==> src/rtl/sevenseg_pkg.sv <==
// rtl/sevenseg_pkg.sv - shared types and constants for the seven-segment scan controller
// Purpose: extended digit code layout, scan FSM states and the blank code.
// Ports: none (package).
package sevenseg_pkg;

  typedef struct packed {
    logic       blank;
    logic       dp;
    logic       dash;
    logic [3:0] hex;
  } ext_code_t;

  typedef enum logic {
    GUARD = 1'b0,
    SHOW  = 1'b1
  } scan_state_t;

  localparam ext_code_t EXT_BLANK = 7'b100_0000;

endpackage

==> src/rtl/sevenseg_scan_ext_tick_gen.sv <==
// rtl/sevenseg_scan_ext_tick_gen.sv - dwell prescaler for the scan controller
// Purpose: free-running modulo-DIV counter with a synchronous clear.
// Ports:
//   clk   in  system clock
//   rst   in  synchronous active-high reset
//   clr   in  holds the count at zero while high
//   tick  out high for the one cycle the count equals DIV-1
module tick_gen
  import sevenseg_pkg::*;
#(
  parameter int DIV = 10
) (
  input  logic clk,
  input  logic rst,
  input  logic clr,
  output logic tick
);

  localparam int              W    = (DIV > 1) ? $clog2(DIV) : 1;
  localparam logic [W-1:0]    LAST = W'(DIV - 1);

  logic [W-1:0] cnt_q, cnt_d;

  always_comb begin
    cnt_d = cnt_q;
    if (clr || (cnt_q == LAST)) begin
      cnt_d = '0;
    end else begin
      cnt_d = cnt_q + 1'b1;
    end
  end

  always_ff @(posedge clk) begin
    if (rst) begin
      cnt_q <= '0;
    end else begin
      cnt_q <= cnt_d;
    end
  end

  assign tick = (cnt_q == LAST);

endmodule

==> src/rtl/sevenseg_scan_ext.sv <==
// rtl/sevenseg_scan_ext.sv - time-multiplexed scan controller for a common-anode display
// Purpose: shows one extended code per digit in turn, with an all-dark guard
//          interval between digits. Optional macro SEVENSEG_LZ_BLANK_EN enables
//          leading-zero blanking of the upper digits.
// Ports:
//   clk        in   system clock
//   rst        in   synchronous active-high reset
//   en         in   display enable, low keeps every digit dark
//   d_ext      in   7*NDIG codes, digit i at [7*i+6:7*i]
//   ext_out    out  registered code of the active digit, feeds the decoder
//   an_n       out  active-low anode enables, at most one low
//   digit_sel  out  index of the current digit
module sevenseg_scan_ext
  import sevenseg_pkg::*;
#(
  parameter int NDIG         = 8,
  parameter int CLK_FREQ     = 100_000_000,
  parameter int DIGIT_HZ     = 1000,
  parameter int BLANK_CYCLES = 100
) (
  input  logic                    clk,
  input  logic                    rst,
  input  logic                    en,
  input  logic [7*NDIG-1:0]       d_ext,
  output logic [6:0]              ext_out,
  output logic [NDIG-1:0]         an_n,
  output logic [$clog2(NDIG)-1:0] digit_sel
);

  localparam int               TICK_DIV   = CLK_FREQ / DIGIT_HZ;
  localparam int               SW         = $clog2(NDIG);
  localparam int               GW         = (BLANK_CYCLES > 1) ? $clog2(BLANK_CYCLES) : 1;
  localparam logic [SW-1:0]    LAST_DIG   = SW'(NDIG - 1);
  localparam logic [GW-1:0]    LAST_GUARD = GW'(BLANK_CYCLES - 1);
  localparam logic [NDIG-1:0]  ONE_HOT0   = {{(NDIG-1){1'b0}}, 1'b1};

  scan_state_t     state_q, state_d;
  logic [GW-1:0]   guard_q, guard_d;
  logic [SW-1:0]   sel_q, sel_d;
  logic [NDIG-1:0] an_q, an_d;
  ext_code_t       ext_q, ext_d;
  ext_code_t       sel_code;
  logic            tick;

  // The prescaler only runs during SHOW; holding it clear through every guard
  // cycle guarantees it starts from zero on each SHOW entry.
  tick_gen #(.DIV(TICK_DIV)) u_tick (
    .clk  (clk),
    .rst  (rst),
    .clr  (state_q == GUARD),
    .tick (tick)
  );

`ifdef SEVENSEG_LZ_BLANK_EN
  // Bit i set when digit i (i>0) is a plain zero and every digit above it is
  // either a plain zero or already blank. Walking downward from the top digit
  // keeps a running "everything above is dark" flag.
  function automatic logic [NDIG-1:0] lz_mask(input logic [7*NDIG-1:0] codes);
    logic [NDIG-1:0] m;
    logic            upper_dark;
    m          = '0;
    upper_dark = 1'b1;
    for (int i = NDIG - 1; i > 0; i--) begin
      if (upper_dark && (codes[7*i +: 7] == 7'b000_0000)) begin
        m[i] = 1'b1;
      end
      upper_dark = upper_dark && ((codes[7*i +: 7] == 7'b000_0000) || codes[7*i+6]);
    end
    return m;
  endfunction

  logic [NDIG-1:0] lz_m;
  assign lz_m = lz_mask(d_ext);

  always_comb begin
    sel_code = d_ext[7*int'(sel_q) +: 7];
    if (lz_m[sel_q]) begin
      sel_code = EXT_BLANK;
    end
  end
`else
  always_comb begin
    sel_code = d_ext[7*int'(sel_q) +: 7];
  end
`endif

  always_comb begin
    state_d = state_q;
    guard_d = guard_q;
    sel_d   = sel_q;
    an_d    = an_q;
    ext_d   = ext_q;
    if (!en) begin
      // Go dark immediately but keep the digit index so scanning resumes there.
      state_d = GUARD;
      guard_d = '0;
      an_d    = '1;
      ext_d   = EXT_BLANK;
    end else if (state_q == GUARD) begin
      if (guard_q == LAST_GUARD) begin
        state_d = SHOW;
        guard_d = '0;
        an_d    = ~(ONE_HOT0 << sel_q);
        ext_d   = sel_code;
      end else begin
        guard_d = guard_q + 1'b1;
      end
    end else begin
      if (tick) begin
        state_d = GUARD;
        an_d    = '1;
        ext_d   = EXT_BLANK;
        sel_d   = (sel_q == LAST_DIG) ? '0 : sel_q + 1'b1;
      end
    end
  end

  always_ff @(posedge clk) begin
    if (rst) begin
      state_q <= GUARD;
      guard_q <= '0;
      sel_q   <= '0;
      an_q    <= '1;
      ext_q   <= EXT_BLANK;
    end else begin
      state_q <= state_d;
      guard_q <= guard_d;
      sel_q   <= sel_d;
      an_q    <= an_d;
      ext_q   <= ext_d;
    end
  end

  assign ext_out   = ext_q;
  assign an_n      = an_q;
  assign digit_sel = sel_q;

endmodule

==> config.mk <==
export PLATFORM = ihp-sg13g2
export DESIGN_NAME = sevenseg_scan_ext
export DESIGN_NICKNAME = d
export VERILOG_FILES = /design/src/rtl/sevenseg_pkg.sv /design/src/rtl/sevenseg_scan_ext_tick_gen.sv /design/src/rtl/sevenseg_scan_ext.sv
export SDC_FILE = /design/constraint.sdc
export NUM_CORES = 1
export LEC_CHECK = 0
export ABC_AREA = 1
export ABC_CLOCK_PERIOD_IN_PS = 1350
export BUFFER_PORTS_ARGS = -buffer_cell sg13g2_buf_2
export CAP_MARGIN = 20
export CORE_ASPECT_RATIO = 1.1
export CORE_UTILIZATION = 45
export CTS_CLUSTER_DIAMETER = 60
export DETAILED_ROUTE_END_ITERATION = 8
export PLACE_DENSITY = 0.73
export SYNTH_ARGS = -nofsm -noshare
export SYNTH_HDL_FRONTEND = slang
export SYNTH_HIERARCHICAL = 1
export SYNTH_SLANG_ARGS = --single-unit
export TNS_END_PERCENT = 1
==> constraint.sdc <==
create_clock -name clk -period 1.35 [get_ports clk]
set_input_delay 0.27 -clock clk [delete_from_list [all_inputs] [get_ports clk]]
set_output_delay 0.27 -clock clk [all_outputs]
set_load 0.02 [all_outputs]
==> results.yml, run 1 <==
hold_path:
  worstHoldPathType: "in2reg"
  hp-start: "rst"
  min_to: "digit_sel[0]"
  hold_depth: 2
floorplanning:
  die_h_um: 141
  core_area_mm2: 0.00975
  die_x_um: 131
  fp.dieArea_mm2: 0.0185
  tap_cells: 0
  pin_count: 77
  placementRows: 27
  initial_core_util_pct: 47.0
layout:
  final_nets: 537
  fillers: 561
  layout_common_cells: "buf_2, nor2_1, nor2b_1, tiehi, dfrbpq_1"
  layout.cells.non_filler: 481
  drive_gt1_share_pct: 27.4
  synthToLayoutAreaGrowth_pct: 29.4
  n_antenna_cell: 0
  final_common_cell: "buf_2"
placed_design:
  io_buffers: 76
  place_hpwl_mm: 7.98
  placed_cells: 466
  gp_congestion: 0.584
synth:
  yosysWarningCount: 4
  yosysTopAreaCellShare_pct: 46.0
  synth.cell_area_mm2: 0.00458
  synth_top_cell_by_area: "dfrbpq_1"
  synth_area_per_cell_um2: 13.9
  synth.distinct_cells: 26
  synthCells: 329
  synth-seq-area-share_pct: 46.0
  ys_ff_latch: 43
  synth.area.top_cells: "dfrbpq_1, nor2b_1, nor2_1"
routing:
  postRouteAntennaNets: 0
  vias_per_cell: 5.10
  routed_wl_mm: 9.63
  dr.pass1.iters: 4
  top_layer: "Metal4"
  wl_metal2_mm: 5.33
  wl_metal4_um: 350
  drc: 0
  drt_iter0_drc: 153
  route.metal3.wl_mm: 3.95
  num_vias: 2454
  wl_per_cell_um: 20.0
critical_path:
  worst_r2r_path_depth: 9
  cp_max_fo: 4
  r2r-end: "u_tick/cnt_q[16]"
  cp.arrival_ns: 1.46
  reg2reg_slack_ns: -0.005
  r2r_start: "u_tick/cnt_q[2]"
  crit_path_end_kind: "register"
  critPathRequiredTime_ns: 1.46
  setup.worst_path.start_class: "register"
  crit_type: "reg2reg"
sta:
  tightest_slew_ns: 0.361
  finalSetupViolCount: 1
  slew_headroom_pct: 85.6
  setup_slack_ns: -0.00539
  fin_crit_sh_pct: 100
  fin_crit_ns: 1.36
  drv_fanout: 0
  finalHoldViolations: 0
  clock.fmax_mhz: 738
  rsz0062_at_grt: "yes"
  setup_tns_ns: -0.00539
  final_max_slew_viol_count: 0
  finClkSkew_ns: 0.00325
clock_tree:
  cts_inserted_buffers: 9
  clk_pin_slew_ns: 0.04
  holdBufCountCts: 0
  root_buffer: "buf_4"
  htree_num_levels: 3
  clock_path_buffers: 2
  cts_tree: "built"
  numClockSinks: 43
  insertion_delay_ns: 0.23
global_route:
  grt_use_total_pct: 7.48
  grt_max_degree: 9
  antenna_found_initial: 0
  first_global_vias: 2475
  gr-total-overflow: 0
  grt_pass1_wl_mm: 15.4
power:
  power_w: 0.00233
  ir_drop_mv: 2.62
  cellPowerDensity_mw_per_mm2: 394
  leakage_nw: 261
outcome:
  status: "complete, but fails checks"
  violations: "negative setup slack"
flow_run:
  drv_cap: 0
==> worst max-delay path, cell delays in order, from the launching register on <==
cell and delay (ns):
dfrbpq_1 0.20, inv_2 0.04, nor3_2 0.12, nand4_1 0.16, nor3_2 0.11, nand4_1 0.16
nor3_2 0.15, nand3_1 0.14, nand2b_2 0.05, nor2b_2 0.10
==> logic make-up (layout without fill, tap and decap cells) <==
group,Yosys count,after routing,synth area share [%]
flops,43,43,46.0
other cells,2,43,0.317
xor+xnor,1,1,0.317
compound gates,46,46,9.11
buf+inv,36,147,5.71
simple gates,201,201,38.5
==> per-layer routing <==
layer / vias up / track usage, %
Metal5: - / 0
Metal4: 0 / 0
Metal3: 60 / 10.6
Metal2: 1024 / 20.8
Metal1: 1370 / -
==> through the flow <==
| step | setup WS, ns | instance area [µm²] | hold WS [ns] | utilization, % |
|---|---|---|---|---|
| final | -0.00539 | 5930 | 0.204 | 60.8 |
| after global routing | -0.145 | 5930 | 0.179 | 60.8 |
| after CTS | -0.0330 | 5890 | 0.190 | 60.4 |
| after detailed placement | -0.0783 | 5700 | 0.299 | 58.5 |
| after global placement | -0.000840 | 5700 | 0.291 | 58.5 |
| after floorplan | -0.0461 | 4880 | 0.258 | - |
==> worst max-delay path by stage <==
| stage | to | startpoint |
|---|---|---|
| 2_1_floorplan | u_tick/cnt_q[16] | u_tick/cnt_q[0] |
| 6_report | u_tick/cnt_q[16] | u_tick/cnt_q[2] |
| 3_5_place_dp | digit_sel[2] | u_tick/cnt_q[2] |
| 3_3_place_gp | digit_sel[2] | u_tick/cnt_q[1] |
| 5_1_grt | u_tick/cnt_q[16] | u_tick/cnt_q[1] |
| 4_1_cts | u_tick/cnt_q[16] | u_tick/cnt_q[1] |
==> power breakdown <==
part | internal [W] | switching, W | total (W)
Sequential | 0.00168 | 0.00000159 | 0.00168
Clock | 0.000256 | 0.000275 | 0.000531
Combinational | 0.0000735 | 0.0000451 | 0.000119
==> synthesized netlist by cell type (all sizes together) <==
library cell / instances
inv: 28
and3: 1
nand3: 25
nand2b: 3
xnor2: 1
buf: 8
and2: 2
nand2: 39
nor2: 60
o21ai: 19
nor2b: 45
tiehi: 2
nand4: 5
nor4: 1
nor3: 20
dfrbpq: 43
a21oi: 27
==> registers in the layout, summed over array words and instances (netlist names) <==
register and count:
digit_sel 3, u_tick/cnt_q 17, state_q 1, ext_out 7, guard_q 7, an_n 8
==> repair_timing <==
action / 4_1_cts / 5_1_grt
resized for setup: 4 / 11
endpoints found under the setup margin: 12 / 29
setup buffers: 1 / 0
pin swaps: 0 / 6
==> layout make-up <==
cell class                      instances  area, µm²  share of cell area (%)
Tie cell                               43        312                    5.26
Sequential cell                        43       2110                    35.6
Inverter                               28        161                    2.72
Timing Repair Buffer                  105        947                    16.0
Multi-Input combinational cell        248       2240                    37.8
Clock buffer                            9        131                    2.20
Clock inverter                          5       27.2                   0.459
Note: power is estimated with default switching activity, not from simulation.
==> run 2: changes to the inputs <==
CORE_MARGIN = 24   (was not set)
==> results.yml, run 2 (synthesis gave the netlist of run 1 again) <==
layout:
  n_antenna_cell: 0
  final_common_cell: "buf_2"
  drive_gt1_share_pct: 27.3
  largest_reg_flops: 17
  final_nets: 536
  regMostFlops: "u_tick/cnt_q"
  layout.cells.non_filler: 480
  synthToLayoutAreaGrowth_pct: 29.0
  layout_common_cells: "buf_2, nor2_1, nor2b_1, tiehi, dfrbpq_1"
floorplanning:
  tap_cells: 0
  placementRows: 27
  fp.dieArea_mm2: 0.0222
  die_x_um: 144
  pin_count: 77
  die_h_um: 154
  core_area_mm2: 0.00980
  initial_core_util_pct: 46.7
routing:
  num_vias: 2393
  drc: 0
  dr.pass1.iters: 4
  wl_per_cell_um: 21.0
  wl_metal4_um: 107
  top_layer: "Metal4"
  postRouteAntennaNets: 0
  routed_wl_mm: 10.1
  wl_metal2_mm: 5.60
  vias_per_cell: 4.99
  route.metal3.wl_mm: 4.40
  drt_iter0_drc: 105
global_route:
  first_global_vias: 2527
  grt_max_degree: 9
  grt_pass1_wl_mm: 15.6
  antenna_found_initial: 0
  gr-total-overflow: 0
  grt_use_total_pct: 6.30
sta:
  final_max_slew_viol_count: 0
  fin_crit_sh_pct: 99.7
  setup_tns_ns: 0
  fin_crit_ns: 1.35
  clock.fmax_mhz: 743
  finClkSkew_ns: 0.00381
  finalHoldViolations: 0
  tightest_slew_ns: 0.342
  rsz0062_at_grt: "yes"
  drv_fanout: 0
  finalSetupViolCount: 0
  slew_headroom_pct: 86.4
clock_tree:
  post-cts-setup-buffers: 0
  clk_pin_slew_ns: 0.04
  htree_num_levels: 3
  holdBufCountCts: 0
  cts_tree: "built"
  cts_inserted_buffers: 9
  numClockSinks: 43
  clock_path_buffers: 2
  insertion_delay_ns: 0.23
  root_buffer: "buf_4"
critical_path:
  cp.arrival_ns: 1.46
  crit_type: "reg2reg"
  setup.worst_path.start_class: "register"
  cp_max_fo: 5
  critPathRequiredTime_ns: 1.46
  crit_path_end_kind: "register"
placed_design:
  io_buffers: 76
  place_hpwl_mm: 8.42
  placed_cells: 466
  gp_congestion: 0.572
flow_run:
  drv_cap: 0
outcome:
  status: "complete, no violations"
power:
  leakage_nw: 263
  power_w: 0.00234
  cellPowerDensity_mw_per_mm2: 397
  ir_drop_mv: 2.78
hold_path:
  worstHoldPathType: "in2reg"
## run 2: cell type report
type	count	area, µm²
inverter	28	163
timing repair buffer	104	933
multi-input combinational	248	2230
tie	43	312
clock buffer	9	131
sequential	43	2110
fill	583	3890
clock inverter	5	27.2
## run 2: final timing paths
path,cells after the start,from,slack (ns),to
max,9,u_tick/cnt_q[1],0.004,u_tick/cnt_q[16]
min,2,rst,0.20,digit_sel[0]
max reg2reg,9,u_tick/cnt_q[1],0.004,u_tick/cnt_q[16]
min reg2reg,2,guard_q[5],0.31,guard_q[5]
## run 2: power by group
group	internal (W)	switching [W]	total, W
Sequential	0.00168	0.00000130	0.00168
Clock	0.000256	0.000285	0.000541
Combinational	0.0000735	0.0000455	0.000119
## run 2: what timing repair did
item                       CTS  global route
setup endpoints to repair   19            24
gates resized for setup      4            14
pin swaps                    1             4
## run 2: critical path, stage by stage (launching register included)
cell	delay [ns]
dfrbpq_2	0.20
nand2_2	0.06
nor3_2	0.10
nand4_1	0.16
nor3_2	0.12
nand4_1	0.16
nor3_2	0.17
nand3_1	0.15
nand2b_2	0.05
nor2b_2	0.09
## run 2: per-layer routing
layer,vias up,global-route usage (%)
Metal1,1360,-
Metal2,1008,15.9
Metal3,25,10.0
Metal4,0,0
Metal5,-,0
## run 2: metrics by stage
step / instance area (µm²) / util [%] / worst slack [ns] / hold slack (ns)
final: 5910 / 60.3 / 0.00440 / 0.198
after global routing: 5910 / 60.3 / -0.139 / 0.172
after CTS: 5850 / 59.7 / -0.00726 / 0.193
after detailed placement: 5680 / 57.9 / -0.0914 / 0.297
after global placement: 5680 / 57.9 / 0.0139 / 0.293
after floorplan: 4880 / - / -0.0461 / 0.258
==> run 3: changes to the inputs <==
BUFFER_PORTS_ARGS = -buffer_cell sg13g2_buf_4   (was -buffer_cell sg13g2_buf_2)
SLEW_MARGIN = 20   (was not set)
==> results.yml, run 3 (synthesis gave the netlist of run 1 again) <==
floorplanning:
  tap_cells: 0
  die_h_um: 154
  initial_core_util_pct: 46.7
  die_x_um: 144
  fp.dieArea_mm2: 0.0222
  placementRows: 27
  pin_count: 77
  core_area_mm2: 0.00980
routing:
  postRouteAntennaNets: 0
  routed_wl_mm: 10.4
  drc: 0
  vias_per_cell: 5.05
  route.metal3.wl_mm: 4.57
  drt_iter0_drc: 132
  wl_metal4_um: 133
  num_vias: 2428
  dr.pass1.iters: 4
  wl_per_cell_um: 21.7
  wl_metal2_mm: 5.72
  top_layer: "Metal4"
layout:
  drive_gt1_share_pct: 27.7
  regMostFlops: "u_tick/cnt_q"
  fin_area_mm2: 0.00634
  layout_common_cells: "buf_4, nor2_1, nor2b_1, tiehi, dfrbpq_1"
  seqCellArea_mm2: 0.00211
  final_util_pct: 64.7
  fillers: 512
  multi_input_comb_area_mm2: 0.00223
  final_nets: 537
  layout.cells.non_filler: 481
  largest_reg_flops: 17
  synthToLayoutAreaGrowth_pct: 38.4
  n_antenna_cell: 0
  final_common_cell: "buf_4"
critical_path:
  reg2reg_slack_ns: 0.007
  cp_max_fo: 5
  crit_path_end_kind: "register"
  setup.worst_path.start_class: "register"
  r2r_start: "u_tick/cnt_q[1]"
  crit_type: "reg2reg"
  critPathRequiredTime_ns: 1.46
  startpoint: "u_tick/cnt_q[1]"
  cp.arrival_ns: 1.45
  worst_r2r_path_depth: 9
  r2r-end: "u_tick/cnt_q[16]"
power:
  clockPowerShare_pct: 22.6
  p_int_w: 0.00205
  power_frac_comb_pct: 6.5
  power_frac_seq_pct: 70.9
  leakage_nw: 254
  ir_drop_mv: 6.73
  cellPowerDensity_mw_per_mm2: 375
  p_switching_w: 0.000326
  p_sw_share_pct: 13.7
clock_tree:
  cts_inserted_buffers: 9
  holdBufCountCts: 0
  insertion_delay_ns: 0.23
  root_buffer: "buf_4"
  clk_pin_slew_ns: 0.04
  numClockSinks: 43
  htree_num_levels: 3
  clock_path_buffers: 2
  cts_tree: "built"
sta:
  rsz0062_at_grt: "yes"
  clock.fmax_mhz: 745
  setup_tns_ns: 0
  finalHoldViolations: 0
  fin_crit_ns: 1.34
  drv_fanout: 0
  slew_headroom_pct: 86.6
  fin_crit_sh_pct: 99.5
  tightest_slew_ns: 0.336
  whs_ns: 0.193
  finalSetupViolCount: 0
  final_max_slew_viol_count: 0
  finClkSkew_ns: 0.00298
global_route:
  gr-total-overflow: 0
  antenna_found_initial: 0
  first_global_vias: 2530
  grt_max_degree: 9
  grt_use_total_pct: 6.52
  grt_pass1_wl_mm: 16.1
hold_path:
  worstHoldPathType: "in2reg"
  hold_depth: 2
  hp-start: "rst"
  min_to: "digit_sel[0]"
outcome:
  status: "complete, no violations"
placed_design:
  placed_cells: 467
  gp_congestion: 0.564
  place_hpwl_mm: 8.74
  io_buffers: 76
  placed_area_mm2: 0.00611
flow_run:
  drv_cap: 0
[run 3: final cells by class]
| class | instances | area share [%] |
|---|---|---|
| tie | 43 | 4.92 |
| timing repair buffer | 105 | 21.5 |
| sequential | 43 | 33.3 |
| clock inverter | 5 | 0.429 |
| multi-input combinational | 248 | 35.2 |
| clock buffer | 9 | 2.06 |
| inverter | 28 | 2.58 |
[run 3: worst max-delay path by stage]
stage,end
5_1_grt,u_tick/cnt_q[16]
2_1_floorplan,u_tick/cnt_q[16]
4_1_cts,u_tick/cnt_q[16]
6_report,u_tick/cnt_q[16]
3_3_place_gp,digit_sel[2]
3_5_place_dp,digit_sel[2]
[run 3: power by group through the flow]
| stage | sequential (W) | clock [W] | combinational, W |
|---|---|---|---|
| after floorplan | 0.00170 | 0 | 0.0000560 |
| after global placement | 0.00170 | 0 | 0.000150 |
| after detailed placement | 0.00170 | 0 | 0.000151 |
| after CTS | 0.00168 | 0.000554 | 0.000152 |
| after global routing | 0.00168 | 0.000596 | 0.000167 |
| final | 0.00168 | 0.000536 | 0.000155 |
[run 3: through the flow]
stage | setup slack [ns] | power (W)
6_report | 0.00721 | 0.00237
5_1_grt | -0.130 | 0.00244
4_1_cts | -0.0231 | 0.00239
3_5_place_dp | -0.0755 | 0.00186
3_3_place_gp | 0.0143 | 0.00185
2_1_floorplan | -0.0461 | 0.00176
[run 3: layer usage]
layer | track usage (%) | vias to the layer above
Metal5 | 0 | -
Metal2 | 16.3 | 1042
Metal4 | 0 | 0
Metal3 | 10.4 | 25
Metal1 | - | 1361
[run 3: timing repair]
action                                  4_1_cts  5_1_grt
pin swaps                                     0        8
gates resized for setup                       2       17
setup buffers                                 0        0
gates cloned                                  0        0
endpoints found under the setup margin       20       29
[run 3: worst max-delay path, stage by stage, from the launching register on]
cell,delay [ns]
dfrbpq_2,0.20
nand2_2,0.06
nor3_2,0.09
nand4_1,0.16
nor3_2,0.11
nand4_1,0.16
nor3_2,0.17
nand3_1,0.14
nand2b_2,0.05
nor2b_2,0.10
